## src/rtl/serial_link_physical_rx_oversampled.sv

```systemverilog
// Oversampled DDR receive channel for the serial link PHY.
// The forwarded clock and the data lanes are sampled with clk_i only. Each
// forwarded-clock edge restarts a phase counter. The lanes are captured when
// the counter reaches sample_shift_i. A fall/rise pair forms one
// 2*NumLanes-bit word, which is queued in a small FIFO.
//
// Ports:
//   clk_i, rst_ni        system clock, asynchronous active-low reset
//   enable_i             receiver enable; low returns the FSM to IDLE
//   sample_shift_i       clk_i cycles from edge detection to the sample point
//   ddr_rcv_clk_i        forwarded clock (idles high)
//   ddr_i                DDR data lanes
//   data_in_o            FIFO head word {rise_sample, fall_sample}
//   data_in_valid_o      FIFO not empty
//   data_in_ready_i      consumer pop
//   overflow_o           sticky: a word was dropped on a full FIFO
//   phase_err_o          sticky: an edge arrived before the pending sample
//   clear_err_i          clears both sticky flags
module serial_link_physical_rx_oversampled #(
  parameter int unsigned NumLanes   = 8,
  parameter int unsigned MaxClkDiv  = 32,
  parameter int unsigned FifoDepth  = 8,
  parameter int unsigned SyncStages = 2
) (
  input  logic                        clk_i,
  input  logic                        rst_ni,
  input  logic                        enable_i,
  input  logic [$clog2(MaxClkDiv):0]  sample_shift_i,
  input  logic                        ddr_rcv_clk_i,
  input  logic [NumLanes-1:0]         ddr_i,
  output logic [2*NumLanes-1:0]       data_in_o,
  output logic                        data_in_valid_o,
  input  logic                        data_in_ready_i,
  output logic                        overflow_o,
  output logic                        phase_err_o,
  input  logic                        clear_err_i
);

  localparam int unsigned PhaseW = $clog2(MaxClkDiv) + 1;
  localparam int unsigned WordW  = 2 * NumLanes;
  localparam int unsigned AddrW  = (FifoDepth > 1) ? $clog2(FifoDepth) : 1;
  localparam int unsigned PtrW   = AddrW + 1;

  typedef enum logic [2:0] {
    IDLE      = 3'd0,
    SAMPLE_LO = 3'd1,
    WAIT_RISE = 3'd2,
    SAMPLE_HI = 3'd3,
    WAIT_FALL = 3'd4
  } state_e;

  // ---------------------------------------------------------------------------
  // Synchronizers: clock lane idles high, data lanes reset low
  // ---------------------------------------------------------------------------
  logic [SyncStages-1:0]               clk_sync_q;
  logic [SyncStages-1:0][NumLanes-1:0] data_sync_q;
  logic                                sclk;
  logic [NumLanes-1:0]                 sdata;

  always_ff @(posedge clk_i or negedge rst_ni) begin
    if (!rst_ni) begin
      clk_sync_q  <= '1;
      data_sync_q <= '0;
    end else begin
      clk_sync_q[0]  <= ddr_rcv_clk_i;
      data_sync_q[0] <= ddr_i;
      for (int unsigned i = 1; i < SyncStages; i++) begin
        clk_sync_q[i]  <= clk_sync_q[i-1];
        data_sync_q[i] <= data_sync_q[i-1];
      end
    end
  end

  assign sclk  = clk_sync_q[SyncStages-1];
  assign sdata = data_sync_q[SyncStages-1];

  // ---------------------------------------------------------------------------
  // Edge detection. The edge flags and the data are registered together, so
  // in the edge-detect cycle dat_q still holds the lanes as they were at the
  // forwarded-clock edge.
  // ---------------------------------------------------------------------------
  logic                pclk_q;
  logic                rise_q;
  logic                fall_q;
  logic [NumLanes-1:0] dat_q;

  always_ff @(posedge clk_i or negedge rst_ni) begin
    if (!rst_ni) begin
      pclk_q <= 1'b1;
      rise_q <= 1'b0;
      fall_q <= 1'b0;
      dat_q  <= '0;
    end else begin
      pclk_q <= sclk;
      rise_q <= ~pclk_q & sclk;
      fall_q <= pclk_q & ~sclk;
      dat_q  <= sdata;
    end
  end

  // ---------------------------------------------------------------------------
  // Phase counter. An edge cycle counts as phase 0, and the counter saturates.
  // ---------------------------------------------------------------------------
  logic              edge_det;
  logic [PhaseW-1:0] phase_q;
  logic [PhaseW-1:0] phase_now;
  logic              at_sample;

  assign edge_det  = rise_q | fall_q;
  assign phase_now = edge_det ? '0 : phase_q;
  assign at_sample = (phase_now == sample_shift_i);

  always_ff @(posedge clk_i or negedge rst_ni) begin
    if (!rst_ni) begin
      phase_q <= '0;
    end else if (edge_det) begin
      phase_q <= PhaseW'(1);
    end else if (phase_q != '1) begin
      phase_q <= phase_q + PhaseW'(1);
    end
  end

  // ---------------------------------------------------------------------------
  // Receive FSM
  // ---------------------------------------------------------------------------
  state_e              state_q, state_d;
  logic [NumLanes-1:0] lo_q, lo_d;
  logic                push;
  logic                perr_set;

  always_ff @(posedge clk_i or negedge rst_ni) begin
    if (!rst_ni) begin
      state_q <= IDLE;
      lo_q    <= '0;
    end else begin
      state_q <= state_d;
      lo_q    <= lo_d;
    end
  end

  // Next state; an opposite edge during SAMPLE_* forces the sample right away
  always_comb begin
    state_d  = state_q;
    lo_d     = lo_q;
    push     = 1'b0;
    perr_set = 1'b0;
    case (state_q)
      IDLE, WAIT_FALL: begin
        if (fall_q) begin
          if (at_sample) begin
            lo_d    = dat_q;
            state_d = WAIT_RISE;
          end else begin
            state_d = SAMPLE_LO;
          end
        end
      end
      SAMPLE_LO: begin
        if (rise_q) begin
          lo_d     = dat_q;
          perr_set = 1'b1;
          state_d  = SAMPLE_HI;
        end else if (at_sample) begin
          lo_d    = dat_q;
          state_d = WAIT_RISE;
        end
      end
      WAIT_RISE: begin
        if (rise_q) begin
          if (at_sample) begin
            push    = 1'b1;
            state_d = WAIT_FALL;
          end else begin
            state_d = SAMPLE_HI;
          end
        end
      end
      SAMPLE_HI: begin
        if (fall_q) begin
          push     = 1'b1;
          perr_set = 1'b1;
          state_d  = SAMPLE_LO;
        end else if (at_sample) begin
          push    = 1'b1;
          state_d = WAIT_FALL;
        end
      end
      default: state_d = IDLE;
    endcase
    // Disable drops any half-received word but leaves the FIFO alone
    if (!enable_i) begin
      state_d  = IDLE;
      lo_d     = '0;
      push     = 1'b0;
      perr_set = 1'b0;
    end
  end

  // ---------------------------------------------------------------------------
  // Output FIFO (pointers carry one extra wrap bit)
  // ---------------------------------------------------------------------------
  logic [FifoDepth-1:0][WordW-1:0] mem_q;
  logic [PtrW-1:0]                 wr_ptr_q;
  logic [PtrW-1:0]                 rd_ptr_q;
  logic                            empty;
  logic                            full;
  logic                            pop;
  logic                            push_ok;
  logic                            ovf_set;

  assign empty   = (wr_ptr_q == rd_ptr_q);
  assign full    = (wr_ptr_q[AddrW] != rd_ptr_q[AddrW]) &&
                   (wr_ptr_q[AddrW-1:0] == rd_ptr_q[AddrW-1:0]);
  assign pop     = ~empty & data_in_ready_i;
  // A pop in the same cycle frees the slot the push needs
  assign push_ok = push & (~full | pop);
  assign ovf_set = push & full & ~pop;

  always_ff @(posedge clk_i or negedge rst_ni) begin
    if (!rst_ni) begin
      mem_q    <= '0;
      wr_ptr_q <= '0;
      rd_ptr_q <= '0;
    end else begin
      if (push_ok) begin
        mem_q[wr_ptr_q[AddrW-1:0]] <= {dat_q, lo_q};
        wr_ptr_q                   <= wr_ptr_q + PtrW'(1);
      end
      if (pop) begin
        rd_ptr_q <= rd_ptr_q + PtrW'(1);
      end
    end
  end

  assign data_in_o       = mem_q[rd_ptr_q[AddrW-1:0]];
  assign data_in_valid_o = ~empty;

  // ---------------------------------------------------------------------------
  // Sticky error flags; a new event beats a simultaneous clear
  // ---------------------------------------------------------------------------
  logic overflow_q;
  logic phase_err_q;

  always_ff @(posedge clk_i or negedge rst_ni) begin
    if (!rst_ni) begin
      overflow_q  <= 1'b0;
      phase_err_q <= 1'b0;
    end else begin
      overflow_q  <= ovf_set  | (overflow_q  & ~clear_err_i);
      phase_err_q <= perr_set | (phase_err_q & ~clear_err_i);
    end
  end

  assign overflow_o  = overflow_q;
  assign phase_err_o = phase_err_q;

endmodule

```

## config.mk

```make
export PLATFORM = asap7
export DESIGN_NAME = serial_link_physical_rx_oversampled
export DESIGN_NICKNAME = d
export VERILOG_FILES = /design/src/rtl/serial_link_physical_rx_oversampled.sv
export SDC_FILE = /design/constraint.sdc
export NUM_CORES = 1
export LEC_CHECK = 0
export BUFFER_PORTS_ARGS = -buffer_cell BUFx2_ASAP7_75t_R
export CAP_MARGIN = 20
export CORE_MARGIN = 2
export CORE_UTILIZATION = 57
export CORNER = WC
export CTS_CLUSTER_DIAMETER = 25
export DETAILED_ROUTE_END_ITERATION = 16
export GPL_TIMING_DRIVEN = 0
export PLACE_DENSITY_LB_ADDON = 0.05
export SLEW_MARGIN = 20
export SYNTH_ARGS = -nofsm -noshare
export SYNTH_HDL_FRONTEND = slang
export SYNTH_SLANG_ARGS = --single-unit
```

## constraint.sdc

```tcl
# times in ps, capacitances in fF
create_clock -name clk_i -period 520 [get_ports clk_i]
set_input_delay 78 -clock clk_i [delete_from_list [all_inputs] [get_ports clk_i]]
set_output_delay 78 -clock clk_i [all_outputs]
set_load 10 [all_outputs]
```

==> results_dict.tcl, run 1 <==
set metrics [dict create \
    htreeDepth 4 \
    cts_made_buffers 17 \
    m2_usage_pct 23.1 \
    dp_hpwl_um 2430 \
    clkTransAtPathRegs_ps 29 \
    netlist.area_leader.share_pct 43.4 \
    fin_crit_sh_pct 118 \
    initial_core_util_pct 58.3 \
    grt.overflow.total 0 \
    max_clock_freq_ghz 1.63 \
    io_pins 39 \
    synth.area.top_cells "DFFASRHQNx1, AO211x2, OA21x2, INVx1, OA211x2" \
    syn_area_sq_um 161 \
    core_sq_um 276 \
    switching_share_pct 41.8 \
    grtUsagem4_pct 2.15 \
    synthArstFlopShare_pct 100 \
    num_rows 61 \
    grt_max_degree 60 \
    p_int_mw 0.764 \
    violations "setup timing" \
    syn_avg_cell_area_sq_um 0.154 \
    die_h_um 20.8 \
    ys_seq_area_share_pct 43.4 \
    grt_pass1_vias 9995 \
    clk_latency_ps 132 \
    m3_usage_pct 21.8 \
    end_kind "flop" \
    critPathRequiredTime_ps 618 \
    fin_crit_ps 613 \
    grt_setup_unrepaired "yes" \
    cts_sinks 184 \
    fin_nets 1385 \
    drive_gt1_share_pct 45.5 \
    gr-max-usage-layer "M2" \
    cp_max_fo 5 \
    finalHoldViolations 0 \
    arrival_ps 711 \
    p_clk_share_pct 20.6 \
    ys_warn_count 1 \
    cts_buffer_depth 2 \
    post-place-cells 1390 \
    critical_path_class "flop to flop" \
    timing.final.ws_setup_ps -93.1 \
    synth_top_flop_cell "DFFASRHQNx1" \
    power.leakage_nw 2200 \
    synth_largest_area_cell "DFFASRHQNx1" \
    p_sw_mw 0.551 \
    routed_wl_um 3630 \
    synth_common_cells "INVx1, DFFASRHQNx1, OA21x2" \
    min-delay-path-class "primary input to flop" \
    drt_iter0_drc 304 \
    critPathLaunchType "flop" \
    areaGrowthSynthToFinish_pct 23.9 \
    vias 11000 \
    diodes 0 \
    finalSetupViolations 156 \
    relSlewSlack_pct 40.5 \
    final_max_slew_viol_count 0 \
    combPwrFrac_pct 54.1 \
    first_pass_iters 4 \
    maxCapViolations 0 \
    ant_nets 0 \
    fp.dieW_um 20.8 \
    ys_types 33 \
    cts_root_buf "BUFx4" \
    dieArea_sq_um 432 \
    track_usage_pct 10.1 \
    peakVddDrop_mv 3.99 \
    tightest_slew_ps 191 \
    status "finished, violations left" \
    drc 0 \
    tritoncts "built" \
    stdcell_count 1500 \
    seq_power_share_pct 25.3 \
    place_congestion 0.576 \
    total_power_mw 1.32 \
    synth-seq-cells 184 \
    post_drt_via_cell_ratio 7.31 \
    syn_inst 1044 \
    finalClockSkew_ps 10.5 \
    grt_pass1_wl_um 5530 \
    io_buffers 38 \
    p_per_area_nw_per_um2 6610 \
    avgRoutedWirePerCell_um 2.42 \
    synth.most_common_cell "INVx1" \
]
## flip-flops by register name, indices dropped and copies added (netlist names)
register / flops
mem_q: 128
dat_q: 8
data_sync_q: 8
lo_q: 8
sdata: 8
phase_q: 6
rd_ptr_q: 4
wr_ptr_q: 4
state_q: 3
clk_sync_q: 2
fall_q: 1
overflow_o: 1
pclk_q: 1
phase_err_o: 1
rise_q: 1
## critical path: stages (launching register included)
cell and delay, ps:
DFFASRHQNx1 114, BUFx6f 40, AND2x4 30, OR3x1 42
AND3x1 30, AO22x1 41, OR4x1 83, BUFx3 44
AOI211x1 57, BUFx3 57, OA21x2 37
## through the flow
step	setup WS (ps)	setup TNS, ps	hold WS [ps]	cell area [sq um]	utilization [%]
after floorplan	-65.8	-6074	35.2	169	-
after global placement	-322	-41101	67.7	176	63.7
after detailed placement	-144	-15163	67.7	177	64.2
after CTS	-87.2	-10132	2.42	196	71.2
after global routing	-102	-12972	2.57	199	72.2
final	-93.1	-11356	9.21	199	72.2
## final timing paths
kind | start | endpoint | slack (ps) | depth (start not counted)
max in group asynchronous | rst_ni | clk_sync_q[0] | 366 | 5
worst min-delay path | data_in_ready_i | rd_ptr_q[0] | 9 | 3
worst min register to register | data_sync_q[1] | sdata[1] | 62 | 1
worst max register to register | fall_q | mem_q[28] | -93 | 10
min in group asynchronous | rst_ni | mem_q[16] | 19 | 4
worst max-delay path | fall_q | mem_q[28] | -93 | 10
## metal layers
layer / wire length, um / share of wire [%]
M4: 371 / 10
M3: 1890 / 52
M2: 1290 / 36
M6: 0 / 0
M7: 0 / 0
M5: 83 / 2.3
## final cells by class
type	count	area (sq um)
Buffer	89	12.7
Fill cell	1287	76.5
Multi-Input combinational cell	569	75.1
Sequential cell	184	69.8
Clock inverter	14	3.54
Tap cell	122	3.56
Inverter	189	8.33
Clock buffer	18	3.44
Tie cell	184	8.05
Timing Repair Buffer	131	14.8
## power groups by stage
stage / sequential (mW) / combinational [mW] / clock [mW]
3_3_place_gp: 0.340 / 0.583 / 0
6_report: 0.333 / 0.713 / 0.271
4_1_cts: 0.333 / 0.681 / 0.273
3_5_place_dp: 0.340 / 0.588 / 0
2_1_floorplan: 0.336 / 0.481 / 0
5_1_grt: 0.335 / 0.735 / 0.283
## cell usage in the layout (no fill, tap or decap), types with 4 or more instances in the layout
master and instances:
INVx1 185, OR3x1 34, OA211x2 62, DFFASRHQNx1 184, NAND2x2 4, BUFx2 95
AO32x1 4, AND3x1 6, NAND2x1 62, AO211x2 128, BUFx6f 49, AND2x2 7
AO21x1 40, AOI21x1 4, OA21x2 146, TIEHIx1 184, OR4x1 10, XNOR2x2 10
BUFx4f 8, AOI211x1 5, BUFx10 16, BUFx12f 31, BUFx3 33, NOR2x1 20
INVx2 4, CKINVDCx6p67 4, OR2x2 6
## cells by family (layout without fill, tap and decap cells)
kind of cell / Yosys count / in the layout / synth area share, %
DFF: 184 / 184 / 43.4
AOI/OAI and AO/OA: 397 / 397 / 36.3
other: 1 / 184 / 0.0272
xor gates and xnor gates: 14 / 14 / 1.41
and+or+nand+nor: 158 / 158 / 8.89
buffers and inverters: 290 / 441 / 10.0
## timing repair
action | 4_1_cts | 5_1_grt
endpoints found under the hold margin | 48 | 2
hold buffers | 32 | 1
setup buffers | 40 | 6
resized for setup | 210 | 42
cloned | 8 | 5
pin swaps | 36 | 30
endpoints found under the setup margin | 159 | 155
Power figures use the tool's default switching activity.
==> inputs of run 2 (changes only) <==
- CORE_ASPECT_RATIO: default -> 0.9
- CORE_UTILIZATION: 57 -> 63
- REMOVE_ABC_BUFFERS: default -> 1
- clock period: 520 -> 647 ps (I/O delays scaled with it)
==> run 2 against run 1 <==
Compared with the run above:
- the run still ends with setup timing unresolved
- clock skew up 0.77 ps
- sequential power down 18%
- first-iteration DRC count up 19%
- critical path depth up 2
- sequential share of layout area up 0.12 points
- hold slack better by 9.4 ps
- die area down 7.7%
- fmax down 6.8%
- clock power down 21%
- critical path type unchanged
- largest power group unchanged
==> results_dict.tcl, run 2 (synthesized netlist as in run 1, its figures left out) <==
set metrics [dict create \
    status "finished, violations left" \
    violations "setup timing" \
    cts_buffer_depth 2 \
    fp.dieW_um 20.8 \
    grt_setup_unrepaired "yes" \
    critPathLaunchType "flop" \
    arrival_ps 751 \
    max_clock_freq_ghz 1.52 \
    final_max_slew_viol_count 0 \
    finalClockSkew_ps 11.3 \
    maxCapViolations 0 \
    ant_nets 0 \
    num_rows 55 \
    final_util_pct 79.9 \
    layout_commonest_cell "INVx1" \
    end_kind "flop" \
    crit_top_cell "BUFx6f" \
    cts_sinks 184 \
    io_buffers 38 \
    fin_crit_sh_pct 102 \
    cp.buffers_inverters 6 \
    htreeDepth 4 \
    drc 0 \
    finalHoldViolations 0 \
    diodes 0 \
    grt_pass1_vias 9783 \
    io_pins 39 \
    drive_gt1_share_pct 46.1 \
    clk_latency_ps 128 \
    cp_slowest_stage_delay_ps 108 \
    fin_nets 1408 \
    tightest_slew_ps 243 \
    areaGrowthSynthToFinish_pct 23.5 \
    drt_iter0_drc 361 \
    first_pass_iters 4 \
    critPathRequiredTime_ps 740 \
    avgRoutedWirePerCell_um 2.21 \
    grt_pass1_wl_um 5110 \
    relSlewSlack_pct 24.0 \
    cts_made_buffers 17 \
    largest_register_ffs 128 \
    die_h_um 19.2 \
    track_usage_pct 9.89 \
    reg2reg_slack_ps -11 \
    peakVddDrop_mv 2.21 \
    final_cell_mix "INVx1, DFFASRHQNx1, TIEHIx1" \
    timing.final.ws_setup_ps -10.7 \
    crit_chain "BUFx3 -> BUFx6f -> XNOR2x2 -> NAND2x1 -> OR4x1 -> INVx1 -> OR4x2 -> BUFx6f -> BUFx6f -> AOI211x1 -> BUFx3 -> OA21x2" \
    post_drt_via_cell_ratio 7.34 \
    p_per_area_nw_per_um2 5380 \
    slowest_stage "DFFASRHQNx1" \
    dieArea_sq_um 399 \
    initial_core_util_pct 64.7 \
    grt.overflow.total 0 \
    cp_max_fo 7 \
    place_congestion 0.550 \
    routed_wl_um 3340 \
    top_register "mem_q" \
    fin_setup_tns_ps -135 \
    dp_hpwl_um 2330 \
    critical-path-top-delay-family "buffers and inverters" \
    clkTransAtPathRegs_ps 30 \
    cts_root_buf "BUFx4" \
    fin_crit_ps 658 \
    finalSetupViolations 27 \
    vias 11100 \
    min-delay-path-class "primary input to flop" \
    core_sq_um 249 \
    power.leakage_nw 2180 \
    nFillCells 1059 \
    critical_path_class "flop to flop" \
    grt_max_degree 57 \
    tritoncts "built" \
]
==> run 2: changes by cell type in the layout (fill, tap and decap cells not counted), sizes merged <==
cell,before,now
BUF,238,263
CKINVDC,9,4
INV,194,197
==> run 2: power by group <==
part	switching, mW	total [mW]	internal (mW)
sequential	0.0272	0.272	0.245
combinational	0.293	0.581	0.286
clock	0.107	0.214	0.106
total	0.428	1.07	0.638
==> run 2: what timing repair did <==
item | CTS | global route
setup buffers | 47 | 33
hold buffers | 22 | 1
resized for setup | 90 | 41
endpoints found under the setup margin | 155 | 123
cloned | 1 | 2
pin swaps | 12 | 24
endpoints found under the hold margin | 44 | 1
==> run 2: per-stage QoR <==
step / instances / hold WS [ps] / area, sq um / worst slack (ps) / power (mW)
after detailed placement: 1387 / 67.6 / 181 / -148 / 0.755
after CTS: 1481 / 3.71 / 195 / -20.9 / 1.04
after floorplan: 1126 / 54.2 / 161 / -1510 / 0.654
after global placement: 1274 / 67.5 / 167 / -2113 / 0.720
final: 1511 / 18.6 / 199 / -10.7 / 1.07
after global routing: 1511 / 8.77 / 199 / -19.5 / 1.10
==> run 2: metal layers <==
metal	global-route usage, %	wire length (um)	vias up
M7	0	0	-
M6	0	0	0
M5	1.61	43	0
M4	1.98	412	43
M3	20.6	1700	856
M2	24.0	1190	6155
M1	-	-	4037
==> run 2: final cells by class <==
type,count,area (sq um),area share [%]
Clock inverter,12,2.11,1.07
Tap cell,110,3.21,1.62
Clock buffer,20,3.85,1.94
Tie cell,184,8.05,4.05
Inverter,189,8.33,4.19
Multi-Input combinational cell,569,75.0,37.8
Timing Repair Buffer,243,28.2,14.2
Sequential cell,184,69.8,35.1
==> run 2: path summary, 6_finish.rpt <==
path / cells after the start / startpoint / to
max in group asynchronous: 5 / rst_ni / clk_sync_q[0]
min: 3 / ddr_rcv_clk_i / clk_sync_q[0]
max: 12 / rd_ptr_q[1] / mem_q[111]
max reg2reg: 12 / rd_ptr_q[1] / mem_q[111]
min reg2reg: 1 / sdata[2] / dat_q[2]
min in group asynchronous: 3 / rst_ni / mem_q[52]
==> run 2: worst register-to-register path: cells and delay by family (launching register included) <==
kind                      cells  stage delay, ps
buffers and inverters         6             230
xor gates and xnor gates      1              41
DFF                           1             108
and+or+nand+nor               3             146
AOI/OAI and AO/OA             2             100
==> inputs of run 3 (changes only) <==
- PLACE_DENSITY: default -> 0.89
- PLACE_DENSITY_LB_ADDON: 0.05 -> default
==> run 3 against run 2 <==
Compared with the run above:
- non-clock buffer count grew 4
- via count increased by 14%
- largest cell class unchanged
- global-route usage is 2.9 points higher
- the flow still finishes with violations (setup timing)
- fmax decreased by 6.4%
- register-to-register slack got worse by 45 ps
- worst setup slack lost 45 ps
- final cell count up 0.20%
- critical path depth is 2 higher
- wire length increased by 40%
- clock skew fell by 1.7 ps
- clock power is 2% higher
- critical endpoint is now mem_q[0]
==> results_dict.tcl, run 3 (synthesized netlist as in run 1, its figures left out) <==
set metrics [dict create \
    fin_crit_sh_pct 109 \
    num_rows 55 \
    finalHoldViolations 0 \
    slowest_stage "DFFASRHQNx1" \
    avgRoutedWirePerCell_um 3.10 \
    drt_iter0_drc 364 \
    cts_buffer_depth 2 \
    largest_register_ffs 128 \
    grt_setup_unrepaired "yes" \
    cp.buffers_inverters 8 \
    initial_core_util_pct 64.7 \
    post_drt_via_cell_ratio 8.36 \
    r2r_cells 14 \
    status "finished, violations left" \
    relSlewSlack_pct 21.4 \
    clkTransAtPathRegs_ps 28 \
    p_per_area_nw_per_um2 5560 \
    htreeDepth 4 \
    p_clk_share_pct 19.6 \
    nFillCells 713 \
    violations "setup timing" \
    cp_max_fo 8 \
    drive_gt1_share_pct 46.4 \
    dieArea_sq_um 399 \
    tritoncts "built" \
    max_clock_freq_ghz 1.42 \
    top_register "mem_q" \
    timing.final.ws_setup_ps -55.8 \
    fin_crit_ps 703 \
    track_usage_pct 12.8 \
    switching_share_pct 41.6 \
    maxCapViolations 0 \
    core_sq_um 249 \
    vias 12700 \
    p_int_mw 0.650 \
    stdcell_count 1514 \
    fin_nets 1412 \
    layout_commonest_cell "INVx1" \
    grt.overflow.total 0 \
    power.leakage_nw 2290 \
    tightest_slew_ps 251 \
    grt_pass1_vias 11200 \
    combPwrFrac_pct 55.8 \
    cp_slowest_stage_delay_ps 116 \
    die_h_um 19.2 \
    critPathLaunchType "flop" \
    hold_depth 3 \
    p_sw_mw 0.464 \
    reg2reg_slack_ps -56 \
    fp.dieW_um 20.8 \
    m2_usage_pct 25.4 \
    final_util_pct 80.8 \
    ant_nets 0 \
    critical-path-top-delay-family "buffers and inverters" \
    pre_cts_slack_ps -175 \
    drc 0 \
    end_kind "flop" \
    finalSetupViolations 127 \
    grtUsagem4_pct 2.67 \
    diodes 0 \
    cts_sinks 184 \
    crit_chain "BUFx3 -> OR5x1 -> AND3x2 -> AO32x1 -> OR4x1 -> BUFx6f -> BUFx12f -> BUFx12f -> BUFx12f -> BUFx12f -> AOI21x1 -> BUFx6f -> BUFx12f -> OA21x2" \
    critical_path_class "flop to flop" \
    arrival_ps 798 \
    post-place-cells 1381 \
    dp_hpwl_um 2430 \
    gr-max-usage-layer "M3" \
    cts_root_buf "BUFx4" \
    place_congestion 0.550 \
    m3_usage_pct 30.2 \
    io_buffers 38 \
    grt_max_degree 57 \
    seq_power_share_pct 24.7 \
    first_pass_iters 6 \
    cp.depth 14 \
    min-delay-path-class "primary input to flop" \
    peakVddDrop_mv 2.41 \
    cts_made_buffers 17 \
    routed_wl_um 4690 \
    whs_ps 7.16 \
    final_cell_mix "INVx1, DFFASRHQNx1, TIEHIx1" \
    grt_pass1_wl_um 6410 \
    finalClockSkew_ps 9.58 \
    crit_top_cell "BUFx12f" \
    critPathRequiredTime_ps 743 \
    final_max_slew_viol_count 0 \
    clk_latency_ps 130 \
    io_pins 39 \
    areaGrowthSynthToFinish_pct 24.9 \
]
==> run 3: cell types whose count changed in the layout (fill, tap and decap cells not counted), moves of 3 or more <==
cell / change
BUFx4f: +5
BUFx2: -15
BUFx6f: +3
BUFx12f: +10
==> run 3: power groups by stage <==
stage	clock, mW	sequential, mW	combinational, mW
2_1_floorplan	0	0.308	0.347
3_3_place_gp	0	0.318	0.402
3_5_place_dp	0	0.279	0.477
4_1_cts	0.214	0.272	0.552
5_1_grt	0.224	0.276	0.633
6_report	0.218	0.275	0.623
==> run 3: final timing paths <==
check	start	endpoint
min in group asynchronous	rst_ni	mem_q[67]
worst min register to register	data_sync_q[3]	sdata[3]
max in group asynchronous	rst_ni	mem_q[52]
worst max register to register	phase_q[4]	mem_q[0]
worst max-delay path	phase_q[4]	mem_q[0]
worst min-delay path	clear_err_i	phase_err_o
==> run 3: final cells by class <==
| type | instances | area, sq um | area share (%) |
|---|---|---|---|
| clock inverters | 10 | 1.41 | 0.704 |
| flip-flops and latches | 184 | 69.8 | 34.7 |
| clock buffers | 21 | 4.16 | 2.07 |
| tie cells | 184 | 8.05 | 4.01 |
| well taps | 110 | 3.21 | 1.60 |
| multi-input cells | 569 | 75.1 | 37.4 |
| repair buffers | 247 | 30.9 | 15.4 |
| inverters | 189 | 8.34 | 4.15 |
==> run 3: routing by layer <==
layer,vias to the layer above,wire length [um]
M2,6776,1210
M6,10,3
M4,248,703
M7,-,16
M3,1570,2560
M5,10,204
M1,4044,-
==> run 3: repair_timing <==
item	CTS	global route
cloned	1	4
pin swaps	17	21
hold buffers	22	0
endpoints found under the setup margin	144	130
gates resized for setup	118	75
setup buffers	53	38
endpoints found under the hold margin	38	0
==> run 3: tightest hold or removal path, stage by stage <==
cell,delay (ps)
BUFx2,20
BUFx2,29
OAI21x1,15
==> run 3: stage by stage <==
step           area (sq um)  power, mW  setup TNS, ps
2_1_floorplan           161      0.654        -194664
3_3_place_gp            167      0.720        -274034
3_5_place_dp            180      0.756         -13256
4_1_cts                 196       1.04           -387
5_1_grt                 201       1.13          -3816
6_report                201       1.12          -3388
